**src/rtl/multicycle_controller.sv**
```systemverilog
`default_nettype none
// ============================================================================
//  Module      : multicycle_controller
//  Description : Multicycle RV32I control unit. A Moore FSM sequences
//                fetch / decode / execute / writeback over one shared memory
//                port with a req/ready handshake. It resolves all six branch
//                conditions as well as JAL, JALR, LUI and AUIPC. Illegal
//                opcodes enter a trap state, and a counter tracks retired
//                instructions.
//  Parameters  : MEM_HANDSHAKE 1: memory states wait for mem_ready
//                              0: mem_ready is ignored
//                TRAP_HALT     1: TRAP holds until reset
//                              0: TRAP lasts one cycle, then FETCH
//                CNT_W         width of instret_o (wraps)
//  Ports       : clk, rst_n (async, active low)
//                op, funct3          - from the instruction register
//                Zero, ALUR31        - ALU flags
//                mem_ready, mem_req, MemWrite, AdrSrc - memory port
//                IRWrite, PCWrite, RegWrite            - datapath enables
//                ResultSrc, ALUSrcA, ALUSrcB, ALUOp, ImmSrc - datapath selects
//                trap_o, instret_o, state_o            - status / debug
//  Revision    : 1.0 - initial release
// ============================================================================
module multicycle_controller #(
    parameter int MEM_HANDSHAKE = 1,
    parameter int TRAP_HALT     = 1,
    parameter int CNT_W         = 32
) (
    input  logic             clk,
    input  logic             rst_n,
    input  logic [6:0]       op,
    input  logic [2:0]       funct3,
    input  logic             Zero,
    input  logic             ALUR31,
    input  logic             mem_ready,
    output logic             mem_req,
    output logic             MemWrite,
    output logic             AdrSrc,
    output logic             IRWrite,
    output logic             PCWrite,
    output logic             RegWrite,
    output logic [1:0]       ResultSrc,
    output logic [1:0]       ALUSrcA,
    output logic [1:0]       ALUSrcB,
    output logic [1:0]       ALUOp,
    output logic [2:0]       ImmSrc,
    output logic             trap_o,
    output logic [CNT_W-1:0] instret_o,
    output logic [3:0]       state_o
);

    typedef enum logic [3:0] {
        S_FETCH    = 4'd0,
        S_DECODE   = 4'd1,
        S_MEMADR   = 4'd2,
        S_MEMREAD  = 4'd3,
        S_MEMWB    = 4'd4,
        S_MEMWRITE = 4'd5,
        S_EXECR    = 4'd6,
        S_EXECI    = 4'd7,
        S_ALUWB    = 4'd8,
        S_BRANCH   = 4'd9,
        S_JAL      = 4'd10,
        S_JALR     = 4'd11,
        S_JALR2    = 4'd12,
        S_UTYPE    = 4'd13,
        S_TRAP     = 4'd14
    } state_t;

    localparam logic [6:0]       c_OP_LOAD   = 7'b0000011;
    localparam logic [6:0]       c_OP_STORE  = 7'b0100011;
    localparam logic [6:0]       c_OP_RTYPE  = 7'b0110011;
    localparam logic [6:0]       c_OP_ITYPE  = 7'b0010011;
    localparam logic [6:0]       c_OP_BRANCH = 7'b1100011;
    localparam logic [6:0]       c_OP_JAL    = 7'b1101111;
    localparam logic [6:0]       c_OP_JALR   = 7'b1100111;
    localparam logic [6:0]       c_OP_LUI    = 7'b0110111;
    localparam logic [6:0]       c_OP_AUIPC  = 7'b0010111;
    localparam logic [CNT_W-1:0] c_CNT_ONE   = {{(CNT_W-1){1'b0}}, 1'b1};

    state_t           r_state;
    state_t           w_nextState;
    logic [CNT_W-1:0] r_instret;
    logic             w_ready;
    logic             w_take;
    logic             w_retire;
    logic             w_memReq;
    logic             w_memWrite;
    logic             w_irWrite;
    logic             w_pcWrite;
    logic             w_regWrite;
    logic             w_trap;

    // Without the handshake every memory access completes in one cycle.
    assign w_ready = (MEM_HANDSHAKE != 0) ? mem_ready : 1'b1;

    // Branch resolution. The ALU performs a subtract for the compare, so
    // Zero means equal and ALUR31 means less-than (signed or unsigned,
    // chosen by the datapath from funct3).
    always_comb begin
        w_take = 1'b0;
        case (funct3)
            3'b000:         w_take = Zero;
            3'b001:         w_take = ~Zero;
            3'b100, 3'b110: w_take = ALUR31;
            3'b101, 3'b111: w_take = ~ALUR31;
            default:        w_take = 1'b0;
        endcase
    end

    // Immediate format depends only on the opcode in the IR.
    always_comb begin
        ImmSrc = 3'b000;
        case (op)
            c_OP_STORE:           ImmSrc = 3'b001;
            c_OP_BRANCH:          ImmSrc = 3'b010;
            c_OP_JAL:             ImmSrc = 3'b011;
            c_OP_LUI, c_OP_AUIPC: ImmSrc = 3'b100;
            default:              ImmSrc = 3'b000;
        endcase
    end

    always_ff @(posedge clk or negedge rst_n) begin
        if (!rst_n) begin
            r_state   <= S_FETCH;
            r_instret <= '0;
        end else begin
            r_state <= w_nextState;
            if (w_retire) begin
                r_instret <= r_instret + c_CNT_ONE;
            end
        end
    end

    always_comb begin
        w_nextState = r_state;
        w_memReq    = 1'b0;
        w_memWrite  = 1'b0;
        w_irWrite   = 1'b0;
        w_pcWrite   = 1'b0;
        w_regWrite  = 1'b0;
        w_trap      = 1'b0;
        w_retire    = 1'b0;
        AdrSrc      = 1'b0;
        ResultSrc   = 2'b00;
        ALUSrcA     = 2'b00;
        ALUSrcB     = 2'b00;
        ALUOp       = 2'b00;

        case (r_state)
            S_FETCH: begin
                // PC+4 is computed while the instruction is fetched.
                w_memReq  = 1'b1;
                ALUSrcB   = 2'b10;
                ResultSrc = 2'b10;
                if (w_ready) begin
                    w_irWrite   = 1'b1;
                    w_pcWrite   = 1'b1;
                    w_nextState = S_DECODE;
                end
            end
            S_DECODE: begin
                // OldPC + imm precomputes the branch/JAL target into ALUOut.
                ALUSrcA = 2'b01;
                ALUSrcB = 2'b01;
                case (op)
                    c_OP_LOAD, c_OP_STORE: w_nextState = S_MEMADR;
                    c_OP_RTYPE:            w_nextState = S_EXECR;
                    c_OP_ITYPE:            w_nextState = S_EXECI;
                    c_OP_BRANCH:           w_nextState = S_BRANCH;
                    c_OP_JAL:              w_nextState = S_JAL;
                    c_OP_JALR:             w_nextState = S_JALR;
                    c_OP_LUI, c_OP_AUIPC:  w_nextState = S_UTYPE;
                    default:               w_nextState = S_TRAP;
                endcase
            end
            S_MEMADR: begin
                ALUSrcA     = 2'b10;
                ALUSrcB     = 2'b01;
                // Only loads and stores get here; op[5] separates them.
                w_nextState = op[5] ? S_MEMWRITE : S_MEMREAD;
            end
            S_MEMREAD: begin
                w_memReq = 1'b1;
                AdrSrc   = 1'b1;
                if (w_ready) begin
                    w_nextState = S_MEMWB;
                end
            end
            S_MEMWB: begin
                ResultSrc   = 2'b01;
                w_regWrite  = 1'b1;
                w_retire    = 1'b1;
                w_nextState = S_FETCH;
            end
            S_MEMWRITE: begin
                w_memReq   = 1'b1;
                w_memWrite = 1'b1;
                AdrSrc     = 1'b1;
                if (w_ready) begin
                    w_retire    = 1'b1;
                    w_nextState = S_FETCH;
                end
            end
            S_EXECR: begin
                ALUSrcA     = 2'b10;
                ALUOp       = 2'b10;
                w_nextState = S_ALUWB;
            end
            S_EXECI: begin
                ALUSrcA     = 2'b10;
                ALUSrcB     = 2'b01;
                ALUOp       = 2'b10;
                w_nextState = S_ALUWB;
            end
            S_ALUWB: begin
                w_regWrite  = 1'b1;
                w_retire    = 1'b1;
                w_nextState = S_FETCH;
            end
            S_BRANCH: begin
                // Target already sits in ALUOut from DECODE.
                ALUSrcA     = 2'b10;
                ALUOp       = 2'b01;
                w_pcWrite   = w_take;
                w_retire    = 1'b1;
                w_nextState = S_FETCH;
            end
            S_JAL: begin
                // PC <- target in ALUOut while OldPC+4 is formed for rd.
                ALUSrcA     = 2'b01;
                ALUSrcB     = 2'b10;
                w_pcWrite   = 1'b1;
                w_nextState = S_ALUWB;
            end
            S_JALR: begin
                ALUSrcA     = 2'b10;
                ALUSrcB     = 2'b01;
                w_nextState = S_JALR2;
            end
            S_JALR2: begin
                ALUSrcA     = 2'b01;
                ALUSrcB     = 2'b10;
                w_pcWrite   = 1'b1;
                w_nextState = S_ALUWB;
            end
            S_UTYPE: begin
                // LUI adds the immediate to zero, AUIPC to OldPC.
                ALUSrcA     = (op == c_OP_LUI) ? 2'b11 : 2'b01;
                ALUSrcB     = 2'b01;
                w_nextState = S_ALUWB;
            end
            S_TRAP: begin
                w_trap = 1'b1;
                if (TRAP_HALT == 0) begin
                    w_nextState = S_FETCH;
                end
            end
            default: begin
                w_nextState = S_FETCH;
            end
        endcase
    end

    // Reset masks the strobes combinationally so nothing is written while
    // rst_n is low, even though the reset state (FETCH) requests memory.
    assign mem_req   = rst_n & w_memReq;
    assign MemWrite  = rst_n & w_memWrite;
    assign IRWrite   = rst_n & w_irWrite;
    assign PCWrite   = rst_n & w_pcWrite;
    assign RegWrite  = rst_n & w_regWrite;
    assign trap_o    = rst_n & w_trap;
    assign instret_o = r_instret;
    assign state_o   = r_state;

endmodule
`default_nettype wire
```
**config.mk**
```make
export PLATFORM = asap7
export DESIGN_NAME = multicycle_controller
export DESIGN_NICKNAME = d
export VERILOG_FILES = /design/src/rtl/multicycle_controller.sv
export SDC_FILE = /design/constraint.sdc
export NUM_CORES = 1
export LEC_CHECK = 0
export BUFFER_PORTS_ARGS = -buffer_cell BUFx4_ASAP7_75t_R
export CORE_MARGIN = 1
export CORE_UTILIZATION = 49
export CORNER = BC
export CTS_BUF_LIST = BUFx16f_ASAP7_75t_R
export DETAILED_ROUTE_END_ITERATION = 8
export PLACE_DENSITY = 0.78
export SETUP_SLACK_MARGIN = 5.0
export SLEW_MARGIN = 20
export SYNTH_ARGS = -nofsm -noshare
export SYNTH_HDL_FRONTEND = slang
export SYNTH_SLANG_ARGS = --single-unit
```
**constraint.sdc**
```tcl
# times in ps, capacitances in fF
create_clock -name clk -period 210 [get_ports clk]
set_input_delay 10.5 -clock clk [delete_from_list [all_inputs] [get_ports clk]]
set_output_delay 10.5 -clock clk [all_outputs]
set_load 2 [all_outputs]
```
==> results of run 1 <==
flip-flops by register name, indices dropped and copies added (netlist names):
name	count
instret_o	32
state_o	4
power breakdown:
part / total [mW] / leakage (nW) / switching [mW] / internal [mW]
Clock: 0.339 / 1.78 / 0.116 / 0.223
Combinational: 0.893 / 28.4 / 0.399 / 0.494
Sequential: 0.338 / 4.40 / 0.0348 / 0.303
cells by family (layout without fill, tap and decap cells):
group | after synthesis | in the layout | synth area share (%)
buf+inv | 56 | 162 | 8.12
xor+xnor | 30 | 30 | 14.1
other cells | 1 | 36 | 0.126
compound gates | 39 | 40 | 12.7
flops | 36 | 36 | 39.2
simple gates | 97 | 97 | 25.7
cells in the final DEF (no fill, tap or decap), types with 2 or more instances in the layout:
cell         synthesis  layout
INVx1               46      45
AOI211x1             2       2
DFFASRHQNx1         36      36
BUFx3                1      33
AO211x2              1       2
AND4x1               7       7
XNOR2x2             21      21
AO21x1              11      11
OR4x1                9       9
AND5x1               3       2
OA211x2              9       9
OR3x1               13      13
AND3x1              26      25
OA21x2               5       5
BUFx2                7       2
BUFx4                0      66
NOR2x1              15      15
TIEHIx1              1      36
INVx2                0       3
AOI21x1              6       6
BUFx6f               1       5
BUFx16f              0       5
AND2x2              16      16
AO32x1               2       2
OR5x1                3       3
NAND2x1              3       3
XNOR2x1              8       8
critical path, cell delays in order (launching register included):
cell         delay [ps]
DFFASRHQNx1          42
OR3x1                25
OR5x1                41
AOI211x1             20
BUFx2                22
AND3x1               21
XNOR2x2              22
cell type report:
cell class | instances | area share, %
Inverter | 47 | 4.18
Timing Repair Buffer | 107 | 21.1
Clock inverter | 3 | 0.435
Sequential cell | 36 | 27.2
Tie cell | 36 | 3.13
Multi-Input combinational cell | 167 | 37.3
Tap cell | 60 | 3.48
Clock buffer | 5 | 3.19
repair_timing:
action | 4_1_cts | 5_1_grt
endpoints found under the hold margin | 36 | 0
gates resized for setup | 5 | 3
setup endpoints to repair | 9 | 10
hold buffers | 1 | 0
pin swaps | 3 | 14
gates cloned | 0 | 2
setup buffers | 6 | 10
metal layers:
layer | routed length, um | share of wire (%) | GRT usage, % | up-vias
M1 | - | - | - | 1104
M2 | 259 | 33 | 18.1 | 1509
M3 | 384 | 49 | 16.3 | 211
M4 | 100 | 13 | 3.66 | 42
M5 | 31 | 4.0 | 2.61 | 0
M6 | 0 | 0 | 0 | 0
M7 | 0 | 0 | 0 | -
worst paths after layout:
kind	to	slack, ps	cells after the start
worst max-delay path	instret_o[15]	0.1	6
max in group asynchronous	state_o[1]	184	2
min in group clk	state_o[2]	14	4
worst min register to register	instret_o[31]	45	2
worst min-delay path	instret_o[17]	2	2
worst max register to register	instret_o[15]	0.1	6
==> qor.csv, run 1 <==
metric,value,unit
largest net degree at the start of global routing,43,
Final Hold Slack,1.67,ps
Worst EP required,227,ps
Initial Util,51.4,%
Iter 0 DRT Violations,51,
Setup crit start,instret_o[1],
Tmin final,210,ps
Post-route DRC,0,
CP max FO,4,
worst vdd ir,9160,uV
Worst Clk Skew,2.40,ps
Global Route Usage Sum,8.30,%
Nets,415,
die width,10.4,um
Initial DRT Pass Iterations,3,
Post-Place Worst Slack,1.55,ps
vias in the first global route,2674,
drt via density,6.22,
global-route wire length before repair,1200,um
"Reg clk slew, reported paths",9,ps
area of the multi-input gates,18.7,um2
CTS max path bufs,2,
area of the die,109,um2
Mapped Area,34.8,um2
synth warn,1,
final WL,776,um
"Hold Vio Cnt, Final",0,
setup_tns,0,ps
DRT antenna net count,0,
IO Pins,69,
PnR Total Power,1.57,mW
top post-synthesis cells by area,"DFFASRHQNx1 (39%), XNOR2x2 (9.7%), AND3x1 (6.5%)",
"count leader, synth",INVx1,
fmax,4760,MHz
Core Area,67.8,um2
Post-Syn Area per Cell,0.135,um2
ANT cells,0,
Slew Limit Fails,0,
power per cell area,31200,nW/um2
Die Y,10.4,um
Worst Path Arrival,227,ps
CTS sink count,36,
"Core Util, Final",74.1,%
placed cell area,46.3,um2
unrepaired setup endpoints after global routing,true,
worst slew pin tran,82.5,ps
# H-tree levels,2,
crit path kind,flop to flop,
Max Cap Violations,0,
Final GP Congestion,0.547,
row count,30,
share of cells above drive strength 1,43.4,%
Max-slew headroom,74.2,%
total number of vias,2866,
Final Cycle Share,100,%
total CTS buffers,5,
Mapped Cells,259,
IO Port Bufs,68,
asr flop ratio synth,100,%
GR Overflow Total,0,
Yosys reg bits,36,
TritonCTS clock tree,built,
Pleak,34.6,nW
launch point of the worst reg-to-reg path,instret_o[1],
final setup vio count,0,
status,"complete, no violations",
Non-Filler Instances,461,
Hold Crit Class,input port to async pin,
synth cell count leaders,"INVx1 (46), DFFASRHQNx1 (36), AND3x1 (26), XNOR2x2 (21), AND2x2 (16)",
share of Yosys cell area claimed by the top area cell type,39.2,%
Avg WL per Cell,1.68,um
crit start category,flop,
register area share after synthesis,39.2,%
design area,50.3,um2
dpl cells,434,
final setup margin,0.104,ps
post-synth cell types,31,
fillcell total,337,
crit end category,flop,
most used flip-flop cell after synthesis,DFFASRHQNx1,
latest clock arrival within the worst-skew pair,31,ps
area grow syn2layout,44.2,%
hpwl dp,561,um
"area leader, netlist",DFFASRHQNx1,
sequential cell area,13.6,um2
Root Buffer,BUFx16f,
No activity file was read; power rests on OpenSTA's default activity.
==> run 2: changes to the inputs <==
--- a/config.mk
+++ b/config.mk
@@ -11,8 +11,8 @@
 export CORNER = BC
 export CTS_BUF_LIST = BUFx16f_ASAP7_75t_R
 export DETAILED_ROUTE_END_ITERATION = 8
+export GPL_TIMING_DRIVEN = 0
 export PLACE_DENSITY = 0.78
-export SETUP_SLACK_MARGIN = 5.0
 export SLEW_MARGIN = 20
 export SYNTH_ARGS = -nofsm -noshare
 export SYNTH_HDL_FRONTEND = slang
==> qor.csv, run 2 (synthesized netlist as in run 1, its figures left out) <==
metric,value,unit,change
GR Overflow Total,0,,unchanged
Initial Util,51.4,%,unchanged
status,finished with violations,,
Global Route Usage Sum,8.35,%,+0.051 points
ANT cells,0,,unchanged
"most common cell after layout, fill and taps aside",BUFx4,,
setup_tns,-2.72,ps,-2.72 ps
crit start category,flop,,
TritonCTS clock tree,built,,
Final GP Congestion,0.561,,+2.7%
Max-slew headroom,73.7,%,-0.49 points
global-route wire length before repair,1220,um,+1.9%
max reg flops,32,,unchanged
Final Cycle Share,101,%,+1.3 points
largest net degree at the start of global routing,43,,unchanged
sequential power share,21.3,%,-0.2 points
total CTS buffers,5,,unchanged
share of cells above drive strength 1,42.5,%,-0.94 points
unrepaired setup endpoints after global routing,true,,
latest clock arrival within the worst-skew pair,32,ps,about the same
CTS sink count,36,,unchanged
"Reg clk slew, reported paths",11,ps,+2 ps
Core Area,67.8,um2,unchanged
crit end category,output port,,
Post-route DRC,0,,unchanged
area grow syn2layout,42.4,%,
failing checks,negative setup slack,,
total number of vias,2840,,-0.91%
CP max FO,6,,+2
final setup vio count,1,,+1
Iter 0 DRT Violations,69,,+35%
die width,10.4,um,unchanged
CTS max path bufs,2,,unchanged
final setup margin,-2.72,ps,-2.82 ps
Hold Crit Class,input port to async pin,,
fmax,4700,MHz,-1.3%
Worst Clk Skew,2.57,ps,+0.175 ps
worst slew pin tran,84.1,ps,+1.58 ps
IO Port Bufs,68,,unchanged
final WL,726,um,-6.4%
Initial DRT Pass Iterations,4,,+1
reg2reg path depth,6,,unchanged
area of the die,109,um2,unchanged
clock network fraction of design power,21.7,%,about the same
crit path kind,flop to output port,,
Switching Share,35.0,%,-0.038 points
P_int,1.02,mW,+0.13%
power per cell area,31700,nW/um2,+1.4%
Root Buffer,BUFx16f,,
row count,30,,unchanged
vias in the first global route,2791,,+4.4%
IO Pins,69,,unchanged
Slew Limit Fails,0,,unchanged
"Hold Vio Cnt, Final",0,,unchanged
Post-Place Worst Slack,-15.7,ps,-17.2 ps
most frequent cells in the layout,"BUFx4 (68), INVx1 (44), DFFASRHQNx1 (36), TIEHIx1 (36), AND3x1 (25)",,
# H-tree levels,2,,unchanged
Avg WL per Cell,1.61,um,-4.4%
Gate power share,57.0,%,about the same
Die Y,10.4,um,unchanged
Nets,405,,-2.4%
Worst EP required,200,ps,-27 ps
NetSw,0.549,mW,about the same
DRT antenna net count,0,,unchanged
Worst Path Arrival,202,ps,-24 ps
worst vdd ir,9510,uV,+3.8%
hpwl dp,539,um,-4.0%
drt via density,6.30,,+1.3%
Tmin final,213,ps,+2.82 ps
Pleak,33.4,nW,-3.3%
Max Cap Violations,0,,unchanged
[run 2: worst max-delay path, cell delays in order, from the launching register on]
cell and delay, ps:
DFFASRHQNx1 52, BUFx3 18, AND2x2 17, AND3x1 29, AO21x1 19, OA21x2 16
BUFx4 18
[run 2: metal layers]
metal	GRT usage, %	vias to the layer above	routed length (um)
M5	2.77	0	31
M6	0	0	0
M2	17.3	1521	256
M7	0	-	0
M4	4.03	39	81
M1	-	1080	-
M3	16.8	200	355
[run 2: final cells by class]
class	count	area (um2)
repair buffers	92	9.08
clock inverters	3	0.219
fillers	353	18.2
flip-flops and latches	36	13.6
well taps	60	1.75
clock buffers	5	1.60
multi-input cells	166	18.8
plain buffers	6	0.816
tie cells	36	1.57
inverters	47	2.13
[run 2: power groups by stage]
| stage | sequential, mW | combinational, mW | clock [mW] |
|---|---|---|---|
| 2_1_floorplan | 0.342 | 0.549 | 0 |
| 3_3_place_gp | 0.347 | 0.768 | 0 |
| 3_5_place_dp | 0.348 | 0.772 | 0 |
| 4_1_cts | 0.334 | 0.882 | 0.342 |
| 5_1_grt | 0.337 | 0.927 | 0.350 |
| 6_report | 0.334 | 0.896 | 0.341 |
[run 2: final timing paths]
check / slack, ps / endpoint / start
setup / recovery: -3 / PCWrite / state_o[3]
hold / removal: 0.6 / instret_o[18] / rst_n
setup reg to reg: 0.09 / instret_o[24] / instret_o[5]
hold reg to reg: 43 / instret_o[31] / instret_o[31]
max in group asynchronous: 184 / instret_o[0] / rst_n
min in group clk: 13 / state_o[2] / op[4]
[run 2: timing repair]
item,CTS,global route
setup endpoints to repair,15,14
hold buffers,1,0
setup buffers,20,3
pin swaps,4,7
hold endpoints to repair,36,0
gates resized for setup,17,2
[run 2: metrics by stage]
| step | instance area, um2 | hold WS [ps] | utilization [%] | power (mW) | std cells |
|---|---|---|---|---|---|
| after detailed placement | 45.1 | 26.1 | 66.5 | 1.12 | 422 |
| after floorplan | 36.4 | -6.40 | - | 0.891 | 294 |
| after CTS | 49.3 | 5.55 | 72.7 | 1.56 | 450 |
| final | 49.6 | 0.631 | 73.2 | 1.57 | 451 |
| after global routing | 49.6 | 6.04 | 73.2 | 1.61 | 451 |
| after global placement | 45.1 | 26.3 | 66.5 | 1.11 | 422 |
==> run 3: changes to the inputs <==
--- a/config.mk
+++ b/config.mk
@@ -13,6 +13,7 @@
 export DETAILED_ROUTE_END_ITERATION = 8
 export GPL_TIMING_DRIVEN = 0
 export PLACE_DENSITY = 0.78
+export REMOVE_ABC_BUFFERS = 1
 export SLEW_MARGIN = 20
 export SYNTH_ARGS = -nofsm -noshare
 export SYNTH_HDL_FRONTEND = slang
==> qor.csv, run 3 (synthesized netlist as in run 1, its figures left out) <==
metric,value,unit,change
Hold Crit Class,input port to async pin,,
fillcell total,356,,+0.85%
Nets,397,,-2.0%
"Hold Vio Cnt, Final",0,,unchanged
final setup margin,2.24,ps,+4.96 ps
CTS sink count,36,,unchanged
"Reg clk slew, reported paths",8,ps,-3 ps
crit path kind,flop to flop,,
Iter 0 DRT Violations,43,,-38%
final setup vio count,0,,-1
share of cells above drive strength 1,40.6,%,-1.9 points
placed cell area,44.3,um2,-1.6%
Avg WL per Cell,1.62,um,+0.77%
area grow syn2layout,39.5,%,
GR Overflow Total,0,,unchanged
Tmin final,208,ps,-4.96 ps
Max-slew headroom,72.2,%,-1.5 points
Final GP Congestion,0.525,,-6.4%
CTS max path bufs,2,,unchanged
drt via density,6.27,,-0.48%
worst vdd ir,8110,uV,-15%
status,"complete, no violations",,
largest net degree at the start of global routing,43,,unchanged
CP max FO,11,,+5
"most common cell after layout, fill and taps aside",BUFx4,,
Worst Clk Skew,2.15,ps,-0.419 ps
launch point of the worst reg-to-reg path,instret_o[5],,
Initial DRT Pass Iterations,2,,-2
max reg flops,32,,unchanged
crit start category,flop,,
Max Cap Violations,0,,unchanged
IO Pins,69,,unchanged
Post-route DRC,0,,unchanged
TritonCTS clock tree,built,,
Slew Limit Fails,0,,unchanged
IO Port Bufs,68,,unchanged
Pleak,32.5,nW,-2.7%
ANT cells,0,,unchanged
DRT antenna net count,0,,unchanged
global-route wire length before repair,1140,um,-6.5%
total number of vias,2770,,-2.5%
vias in the first global route,2575,,-7.7%
Core Area,67.8,um2,unchanged
Worst R2R End,instret_o[18],,
total CTS buffers,5,,unchanged
fmax,4810,MHz,+2.4%
power per cell area,30800,nW/um2,-2.8%
hpwl dp,507,um,-5.9%
reg2reg path depth,5,,-1
flop-to-flop setup slack,2,ps,+2 ps
Global Route Usage Sum,7.95,%,-0.40 points
# H-tree levels,2,,unchanged
Worst Path Arrival,224,ps,+22 ps
Root Buffer,BUFx16f,,
design area,48.6,um2,-2.0%
die width,10.4,um,unchanged
most frequent cells in the layout,"BUFx4 (68), INVx1 (46), DFFASRHQNx1 (36), TIEHIx1 (36), AND3x1 (25)",,
Post-Place Worst Slack,-39.4,ps,-23.7 ps
setup_tns,0,ps,+2.72 ps
Final Cycle Share,98.9,%,-2.4 points
area of the die,109,um2,unchanged
row count,30,,unchanged
unrepaired setup endpoints after global routing,true,,
latest clock arrival within the worst-skew pair,31,ps,about the same
crit end category,flop,,
PnR Total Power,1.50,mW,-4.8%
Initial Util,51.4,%,unchanged
Final Hold Slack,1.91,ps,+1.28 ps
Worst EP required,227,ps,+27 ps
final WL,717,um,-1.2%
worst slew pin tran,88.9,ps,+4.84 ps
Die Y,10.4,um,unchanged
run 3: per-stage QoR:
step,util [%],cells
after detailed placement,65.4,413
after CTS,70.4,437
after floorplan,-,285
after global placement,65.4,413
final,71.7,442
after global routing,71.7,442
run 3: per-layer routing:
layer / vias up / routed length (um) / track usage (%)
M1: 1068 / - / -
M2: 1500 / 259 / 16.7
M3: 171 / 340 / 15.6
M4: 31 / 92 / 3.88
M5: 0 / 24 / 2.77
M6: 0 / 0 / 0
M7: - / 0 / 0
run 3: power breakdown:
| group | internal, mW | switching, mW | leakage, nW | total (mW) |
|---|---|---|---|---|
| clock | 0.219 | 0.107 | 1.68 | 0.326 |
| sequential | 0.303 | 0.0313 | 4.40 | 0.334 |
| combinational | 0.457 | 0.378 | 26.5 | 0.835 |
run 3: worst max-delay path: stages (launching register included):
cell and delay [ps]:
DFFASRHQNx1 45, OR3x1 27, OR5x1 38, AO211x2 31
OR4x1 30, XNOR2x2 21
run 3: what timing repair did:
action / CTS / global route
endpoints found under the setup margin: 40 / 10
setup buffers: 16 / 4
pin swaps: 2 / 5
endpoints found under the hold margin: 36 / 0
hold buffers: 1 / 0
cloned: 0 / 1
gates resized for setup: 3 / 6
run 3: worst max path at each step:
stage | start | end | slack [ps] | cells past startpoint
2_1_floorplan | state_o[3] | instret_o[26] | -23 | 5
3_3_place_gp | state_o[3] | instret_o[26] | -39 | 5
3_5_place_dp | state_o[3] | instret_o[26] | -39 | 5
4_1_cts | instret_o[5] | instret_o[30] | 0.09 | 6
5_1_grt | instret_o[5] | instret_o[24] | -2 | 6
6_report | instret_o[5] | instret_o[18] | 2 | 5
run 3: layout make-up:
class / instances / area, um2 / area share [%]
multi-input cells: 166 / 18.7 / 38.5
flip-flops and latches: 36 / 13.6 / 28.1
repair buffers: 90 / 9.14 / 18.8
inverters: 47 / 2.10 / 4.32
well taps: 60 / 1.75 / 3.60
clock buffers: 5 / 1.60 / 3.30
tie cells: 36 / 1.57 / 3.24
clock inverters: 2 / 0.102 / 0.210
